File: config.mk
export PLATFORM = ihp-sg13g2
export DESIGN_NAME = desempaquetador_pixeles
export DESIGN_NICKNAME = d
export VERILOG_FILES = /design/src/rtl/desempaquetador_pixeles.sv
export SDC_FILE = /design/constraint.sdc
export NUM_CORES = 1
export LEC_CHECK = 0
export BUFFER_PORTS_ARGS = -buffer_cell sg13g2_buf_2
export CELL_PAD_IN_SITES_DETAIL_PLACEMENT = 1
export CELL_PAD_IN_SITES_GLOBAL_PLACEMENT = 2
export CORE_MARGIN = 35
export CORE_UTILIZATION = 42
export CTS_CLUSTER_SIZE = 8
export DETAILED_ROUTE_END_ITERATION = 8
export GPL_ROUTABILITY_DRIVEN = 0
export PLACE_DENSITY_LB_ADDON = 0.3
export SLEW_MARGIN = 15
export SYNTH_ARGS = -nofsm -noshare
export SYNTH_HDL_FRONTEND = slang
export SYNTH_SLANG_ARGS = --single-unit
File: constraint.sdc
create_clock -name clk -period 1.3 [get_ports clk]
set_input_delay 0.13 -clock clk [delete_from_list [all_inputs] [get_ports clk]]
set_output_delay 0.13 -clock clk [all_outputs]
set_load 0.02 [all_outputs]
File: src/rtl/desempaquetador_pixeles.sv
`default_nettype none
// ============================================================================
// Module   : desempaquetador_pixeles
// Purpose  : Word FIFO that unpacks memory words into pixels, per-word order.
// Revision : 1.0
// ============================================================================
module desempaquetador_pixeles #(
   parameter int MEM_WORD_BITS = 32,
   parameter int PIXEL_BITS    = 8,
   parameter int DEPTH_WORDS   = 2,
   localparam int PIX_PER_WORD = MEM_WORD_BITS / PIXEL_BITS,
   localparam int CNT_BITS     = $clog2(DEPTH_WORDS + 1)
) (
   input  logic                     clk,
   input  logic                     reset,
   input  logic                     flush,
   input  logic [MEM_WORD_BITS-1:0] memory_data,
   input  logic                     save_mem_data,
   input  logic                     orden_lsb,
   input  logic                     read_pixel,
   output logic [PIXEL_BITS-1:0]    pixel,
   output logic                     pixel_valid,
   output logic                     word_ready,
   output logic [CNT_BITS-1:0]      words_stored,
   output logic                     overflow,
   output logic                     underflow
);

   localparam int PTR_BITS = $clog2(DEPTH_WORDS);
   localparam int IDX_BITS = (PIX_PER_WORD > 1) ? $clog2(PIX_PER_WORD) : 1;
   localparam logic [IDX_BITS-1:0] LAST_IDX = IDX_BITS'(PIX_PER_WORD - 1);
   localparam logic [CNT_BITS-1:0] FULL_CNT = CNT_BITS'(DEPTH_WORDS);

   // Bit MEM_WORD_BITS of each entry holds that word's order flag.
   logic [MEM_WORD_BITS:0] mem_q [DEPTH_WORDS];

   logic [PTR_BITS-1:0] wr_ptr_q, wr_ptr_d;
   logic [PTR_BITS-1:0] rd_ptr_q, rd_ptr_d;
   logic [CNT_BITS-1:0] cnt_q, cnt_d;
   logic [IDX_BITS-1:0] idx_q, idx_d;
   logic                ovf_q, ovf_d;
   logic                unf_q, unf_d;

   logic                   w_empty;
   logic                   w_rd_acc;
   logic                   w_pop;
   logic                   w_wr_acc;
   logic [MEM_WORD_BITS:0] w_head;
   logic [IDX_BITS-1:0]    w_slot;
   logic [PIXEL_BITS-1:0]  w_pix;

   assign w_empty  = (cnt_q == '0);
   assign w_rd_acc = read_pixel && !w_empty;
   assign w_pop    = w_rd_acc && (idx_q == LAST_IDX);
   assign w_wr_acc = save_mem_data && ((cnt_q != FULL_CNT) || w_pop);
   assign w_head   = mem_q[rd_ptr_q];

   // Slot counts pixel lanes from the LSB end of the word.
   assign w_slot = w_head[MEM_WORD_BITS] ? idx_q : (LAST_IDX - idx_q);

   always_comb begin
      w_pix = '0;
      for (int k = 0; k < PIX_PER_WORD; k++) begin
         if (IDX_BITS'(k) == w_slot) begin
            w_pix = w_head[k*PIXEL_BITS +: PIXEL_BITS];
         end
      end
   end

   assign pixel        = w_empty ? '0 : w_pix;
   assign pixel_valid  = !w_empty;
   assign word_ready   = (cnt_q != FULL_CNT);
   assign words_stored = cnt_q;
   assign overflow     = ovf_q;
   assign underflow    = unf_q;

   always_comb begin
      wr_ptr_d = wr_ptr_q;
      rd_ptr_d = rd_ptr_q;
      cnt_d    = cnt_q;
      idx_d    = idx_q;
      ovf_d    = ovf_q;
      unf_d    = unf_q;
      if (flush) begin
         wr_ptr_d = '0;
         rd_ptr_d = '0;
         cnt_d    = '0;
         idx_d    = '0;
         ovf_d    = 1'b0;
         unf_d    = 1'b0;
      end else begin
         if (w_rd_acc) begin
            idx_d = (idx_q == LAST_IDX) ? '0 : idx_q + IDX_BITS'(1);
         end
         if (w_pop) begin
            rd_ptr_d = rd_ptr_q + PTR_BITS'(1);
         end
         if (w_wr_acc) begin
            wr_ptr_d = wr_ptr_q + PTR_BITS'(1);
         end
         case ({w_wr_acc, w_pop})
            2'b10:   cnt_d = cnt_q + CNT_BITS'(1);
            2'b01:   cnt_d = cnt_q - CNT_BITS'(1);
            default: cnt_d = cnt_q;
         endcase
         if (save_mem_data && !w_wr_acc) begin
            ovf_d = 1'b1;
         end
         if (read_pixel && w_empty) begin
            unf_d = 1'b1;
         end
      end
   end

   always_ff @(posedge clk) begin
      if (!reset) begin
         wr_ptr_q <= '0;
         rd_ptr_q <= '0;
         cnt_q    <= '0;
         idx_q    <= '0;
         ovf_q    <= 1'b0;
         unf_q    <= 1'b0;
      end else begin
         wr_ptr_q <= wr_ptr_d;
         rd_ptr_q <= rd_ptr_d;
         cnt_q    <= cnt_d;
         idx_q    <= idx_d;
         ovf_q    <= ovf_d;
         unf_q    <= unf_d;
      end
   end

   // Storage is deliberately left uncleared by reset and flush.
   always_ff @(posedge clk) begin
      if (reset && !flush && w_wr_acc) begin
         mem_q[wr_ptr_q] <= {orden_lsb, memory_data};
      end
   end

endmodule
`default_nettype wire

==> flow_metrics.tcl, run 1 <==
set metrics [dict create \
    cp.depth 7 \
    rsz0062_at_grt "yes" \
    cp-start-kind "flop" \
    crit_arrival_ps 1420 \
    irDropWorstVdd_mv 9.521 \
    htree_levels 4 \
    dr_total_vias 2418 \
    yosysSeqAreaShare_pct 57.10 \
    syn_inst 264 \
    cts_buffers 17 \
    area_growth_pct 35.38 \
    timing.slew.headroom_pct 91.03 \
    grt.overflow.total 0 \
    synth_top_area_cell "dfrbpq_1" \
    design_area_sq_mm 0.008713 \
    antenna_found_initial 0 \
    nNetsFinal 501 \
    dieWidth_um 193.8 \
    worstHoldPathType "input port to flop" \
    io_pins 52 \
    hpwlAfterDp_um 10010 \
    nWellTaps 0 \
    clock_latency_ps 330 \
    slew_viol_final 0 \
    crit_path_top_delay_cell "mux2_2" \
    grt_pass1_wl_um 19350 \
    synthMuxAreaShare_pct 28.56 \
    root_buffer "buf_4" \
    period_needed_ps 1547 \
    rr_startpoint "idx_q[1]" \
    place_ws_ps -37.86 \
    drive_gt1_share_pct 22.32 \
    path_delay_family "compound AO/OA/AOI/OAI gates" \
    ys_types 25 \
    cp_cell_sequence "mux2_2 > nand2b_1 > o21ai_1 > buf_4 > a22oi_1 > a21oi_2 > buf_8" \
    syn_avg_cell_area_sq_um 24.38 \
    fmax_mhz 646.6 \
    whs_path_depth 2 \
    layout_common_cells "97 x mux2_1, 75 x tiehi, 73 x dfrbpq_1" \
    cts.clk_slew.worst_paths_ps 30 \
    worst_pin_slew_ps 225.0 \
    reg2regPathDepth 6 \
    power_leakage_nw 416.3 \
    wl_um 12920 \
    worst_slack_ps -246.6 \
    power.density_mw_per_mm2 703.2 \
    synth_comb_area_leader "multiplexers" \
    fp-row-count 32 \
    synth_top_area_share_pct 57.10 \
    clock_path_buffers 2 \
    cts_tree "done" \
    antenna_cells 0 \
    crit_required_ps 1170 \
    grt.total_usage_pct 4.708 \
    finalSetupViolCount 8 \
    drcViolationCount 0 \
    synth-simple-area-share_pct 4.145 \
    criticalPathCategory "flop to output port" \
    synthXorXnorAreaFrac_pct 1.128 \
    yosys-top-cells-area "dfrbpq_1 57%, mux2_1 28%, a22oi_1 2.7%, buf_8 2.2%, a21oi_1 1.6%" \
    violations "fanout limit, setup timing" \
    postPlaceCellArea_sq_mm 0.007626 \
    die_area_sq_mm 0.03755 \
    crit_buf_inv 2 \
    grt_max_degree 17 \
    critPathMaxStageDelay_ps 200 \
    synth_seq_cells 75 \
    drtAntennaViolNets 0 \
    dr.first_iter.drc_count 81 \
    status "finished, violations left" \
    first_global_vias 2715 \
    wl_per_cell_um 27.73 \
    vias_per_cell 5.189 \
    die_y_um 193.8 \
    post-route-util_pct 58.39 \
    synth_compound_area_share_pct 5.150 \
    mostFrequentLayoutCell "mux2_1" \
    skew_ps 4.404 \
    timing.max_cap.violations 0 \
    core_sq_mm 0.01492 \
    ys_warn_count 1 \
    min_period_over_period_pct 119.0 \
    port_buffers 51 \
    end_kind "output port" \
    cts.sinks 75 \
    synth_area_sq_mm 0.006436 \
    drv_fanout 1 \
    first_pass_iters 4 \
    min_from "memory_data[27]" \
    timing_hold_violations_final 0 \
    initial_utilization_pct 43.13 \
    crit_fanout 7 \
]
-- synth_stat cells --
| library cell | instances |
|---|---|
| mux2_1 | 98 |
| dfrbpq_1 | 75 |
| a22oi_1 | 16 |
| a21oi_1 | 11 |
| nor2_1 | 10 |
| buf_8 | 6 |
| buf_1 | 5 |
| buf_2 | 5 |
| nand2b_1 | 5 |
| nand3_1 | 5 |
| o21ai_1 | 5 |
| inv_1 | 4 |
| mux2_2 | 3 |
| xor2_1 | 3 |
| nand2_1 | 2 |
| xnor2_1 | 2 |
| a21o_1 | 1 |
| and3_1 | 1 |
| nand2_2 | 1 |
| nand2b_2 | 1 |
| nand4_1 | 1 |
| nor2_2 | 1 |
| nor3_2 | 1 |
| or3_1 | 1 |
| tiehi | 1 |
-- state kept, by name, indices dropped and copies added (netlist names), named ones only --
signal / flops
underflow: 1
wr_ptr_q: 1
rd_ptr_q: 1
idx_q: 2
mem_q: 66
overflow: 1
words_stored: 2
-- layout make-up --
type / count / area, sq um
Tie cell: 75 / 544.3
Sequential cell: 75 / 3678
Clock buffer: 17 / 391.9
Inverter: 4 / 21.77
Fill cell: 897 / 6209
Clock inverter: 5 / 27.22
Multi-Input combinational cell: 168 / 2526
Timing Repair Buffer: 122 / 1524
-- cell families after synthesis --
family | Yosys count
multiplexers | 101
XOR/XNOR | 5
AO/OA/AOI/OAI | 33
flip-flops | 75
AND/OR/NAND/NOR | 29
buffers and inverters | 20
other | 1
-- final timing paths --
kind,to,slack (ps)
max,pixel[7],-250
min,mem_q[1][27],20
max reg2reg,mem_q[0][2],80
min reg2reg,overflow,280
-- power by group --
group	switching [mW]	internal (mW)
clock	0.600	0.938
sequential	0.147	3.68
combinational	0.276	0.482
total	1.02	5.10
-- metal layers --
layer   wire length [um]  vias up  track usage, %
Metal5                 0        -               0
Metal4               128        0               0
Metal3              5519       20           7.409
Metal2              7271     1057           11.90
Metal1                 -     1341               -
-- what timing repair did --
item | 4_1_cts | 5_1_grt
hold buffers | 31 | 2
hold endpoints to repair | 58 | 3
setup buffers | 3 | 3
endpoints found under the setup margin | 8 | 55
resized for setup | 10 | 8
pin swaps | 9 | 11
-- metrics by stage --
stage / hold slack [ps] / instances / power, mW / TNS, ps
floorplan: 249.6 / 338 / 4.302 / 0
global placement: 271.1 / 406 / 4.516 / -37.49
global route: 0.9847 / 466 / 6.375 / -2840
CTS: 6.220 / 461 / 6.181 / -2078
finish: 20.58 / 466 / 6.127 / -1811
detailed placement: 275.4 / 406 / 4.542 / -40.51
No activity file was read; power rests on OpenSTA's default activity.
==> run 2, diff against run 1 <==
- CORE_ASPECT_RATIO: default -> 1.4
==> flow_metrics.tcl, run 2 (synthesis gave the netlist of run 1 again) <==
set metrics [dict create \
    clock_path_buffers 2 \
    clkPwrFrac_pct 36.4 \
    cp_cell_sequence "mux2_1 > nand2b_1 > buf_1 > o21ai_1 > buf_4 > a22oi_1 > a21oi_1 > buf_2" \
    cp-start-kind "flop" \
    criticalPathCategory "flop to output port" \
    die_y_um 216.5 \
    cts_tree "done" \
    finalNonFillerCells 430 \
    dieWidth_um 174.6 \
    irDropWorstVdd_mv 12.00 \
    wl_per_cell_um 29.14 \
    grt.total_usage_pct 4.567 \
    skew_ps 5.933 \
    die_area_sq_mm 0.03780 \
    first_global_vias 2619 \
    htree_levels 4 \
    power.density_mw_per_mm2 841.6 \
    seqPwrFrac_pct 53.6 \
    crit_fanout 8 \
    critPathMaxStageDelay_ps 180 \
    drcViolationCount 0 \
    timing.slew.headroom_pct 90.57 \
    timing.max_cap.violations 0 \
    largest_reg_flops 66 \
    wl_um 12530 \
    min_period_over_period_pct 118.5 \
    layout_common_cells "98 x mux2_1, 75 x tiehi, 73 x dfrbpq_1" \
    timing_hold_violations_final 0 \
    dpl.cell_count 403 \
    worst_slack_ps -241.1 \
    p_sw_mw 1.179 \
    mostFrequentLayoutCell "mux2_1" \
    grt.overflow.total 0 \
    dr_total_vias 2306 \
    antenna_cells 0 \
    rrSetupSlack_ps 90 \
    port_buffers 51 \
    core_sq_mm 0.01496 \
    regMostFlops "mem_q" \
    cts.clk_slew.worst_paths_ps 30 \
    intPower_mw 5.980 \
    io_pins 52 \
    worst_pin_slew_ps 236.4 \
    p_comb_share_pct 10.1 \
    cts_buffers 17 \
    vias_per_cell 5.363 \
    fp-row-count 38 \
    drv_fanout 1 \
    drive_gt1_share_pct 23.95 \
    end_kind "output port" \
    post-route-util_pct 56.85 \
    hpwlAfterDp_um 10010 \
    cts.sinks 75 \
    crit_buf_inv 3 \
    slew_viol_final 0 \
    fmax_mhz 648.9 \
    drtAntennaViolNets 0 \
    status "finished, violations left" \
    grt_max_degree 17 \
    worstHoldPathType "input port to flop" \
    area_growth_pct 32.17 \
    clock_latency_ps 290 \
    path_delay_family "buffers and inverters" \
    swShare_pct 16.47 \
    dr.first_iter.drc_count 71 \
    fin_hold_ws_ps 34.05 \
    crit_required_ps 1170 \
    initial_utilization_pct 43.01 \
    grt_pass1_wl_um 18820 \
    power_leakage_nw 434.3 \
    rsz0062_at_grt "yes" \
    violations "fanout limit, setup timing" \
    period_needed_ps 1541 \
    nWellTaps 0 \
    first_pass_iters 4 \
    root_buffer "buf_8" \
    finalSetupViolCount 8 \
    crit_arrival_ps 1410 \
    crit_path_top_delay_cell "dfrbpq_1" \
    nNetsFinal 465 \
    antenna_found_initial 0 \
]
[run 2: changes by cell type in the layout (fill, tap and decap cells not counted), moves of 5 or more]
cell | previous run | this run
buf_16 | 0 | 16
buf_8 | 26 | 12
buf_4 | 12 | 7
dlygate4sd3_1 | 33 | 0
[run 2: layout make-up]
type	count	area, sq um
repair buffers	86	954.4
inverters	4	21.77
clock inverters	5	27.22
multi-input cells	168	2531
fillers	894	6456
clock buffers	17	749.3
tie cells	75	544.3
flip-flops and latches	75	3678
[run 2: power by group through the flow]
stage	clock network, mW	registers, mW	logic, mW
after CTS	2.64	3.84	0.711
after global routing	2.73	3.88	0.789
final	2.60	3.83	0.722
after global placement	0	3.85	0.675
after detailed placement	0	3.87	0.688
after floorplan	0	3.81	0.496
[run 2: worst reg2reg max path, stage by stage (launching register included)]
cell and delay [ps]:
dfrbpq_2 210, and3_1 100, o21ai_1 200, nor2_1 100
nand2_2 60, buf_4 120, buf_4 130, mux2_1 170
[run 2: through the flow]
stage	setup WS (ps)	TNS, ps	power, mW	cell area [sq um]
2_1_floorplan	33.14	0	4.302	6973
3_3_place_gp	9.213	0	4.527	7571
3_5_place_dp	-10.50	-14.52	4.554	7571
4_1_cts	-258.3	-1940	7.195	8430
5_1_grt	-343.8	-2645	7.398	8506
6_report	-241.1	-1784	7.159	8506
[run 2: metal layers]
metal | wire length, um | vias up | GRT usage [%]
Metal5 | 0 | - | 0
Metal4 | 4 | 0 | 0
Metal3 | 4995 | 4 | 6.583
Metal2 | 7529 | 1031 | 12.25
Metal1 | - | 1271 | -
[run 2: worst paths after layout]
check,start,to,cells after the start
max,flop,pixel[3],8
min,memory_data[24],mem_q[0][24],2
max reg2reg,idx_q[0],mem_q[1][3],7
min reg2reg,overflow,overflow,2
[run 2: timing repair]
item / CTS / global route
pin swaps: 12 / 5
hold endpoints to repair: 0 / 0
resized for setup: 8 / 11
setup endpoints to repair: 13 / 30
setup buffers: 4 / 1
hold buffers: 0 / 0
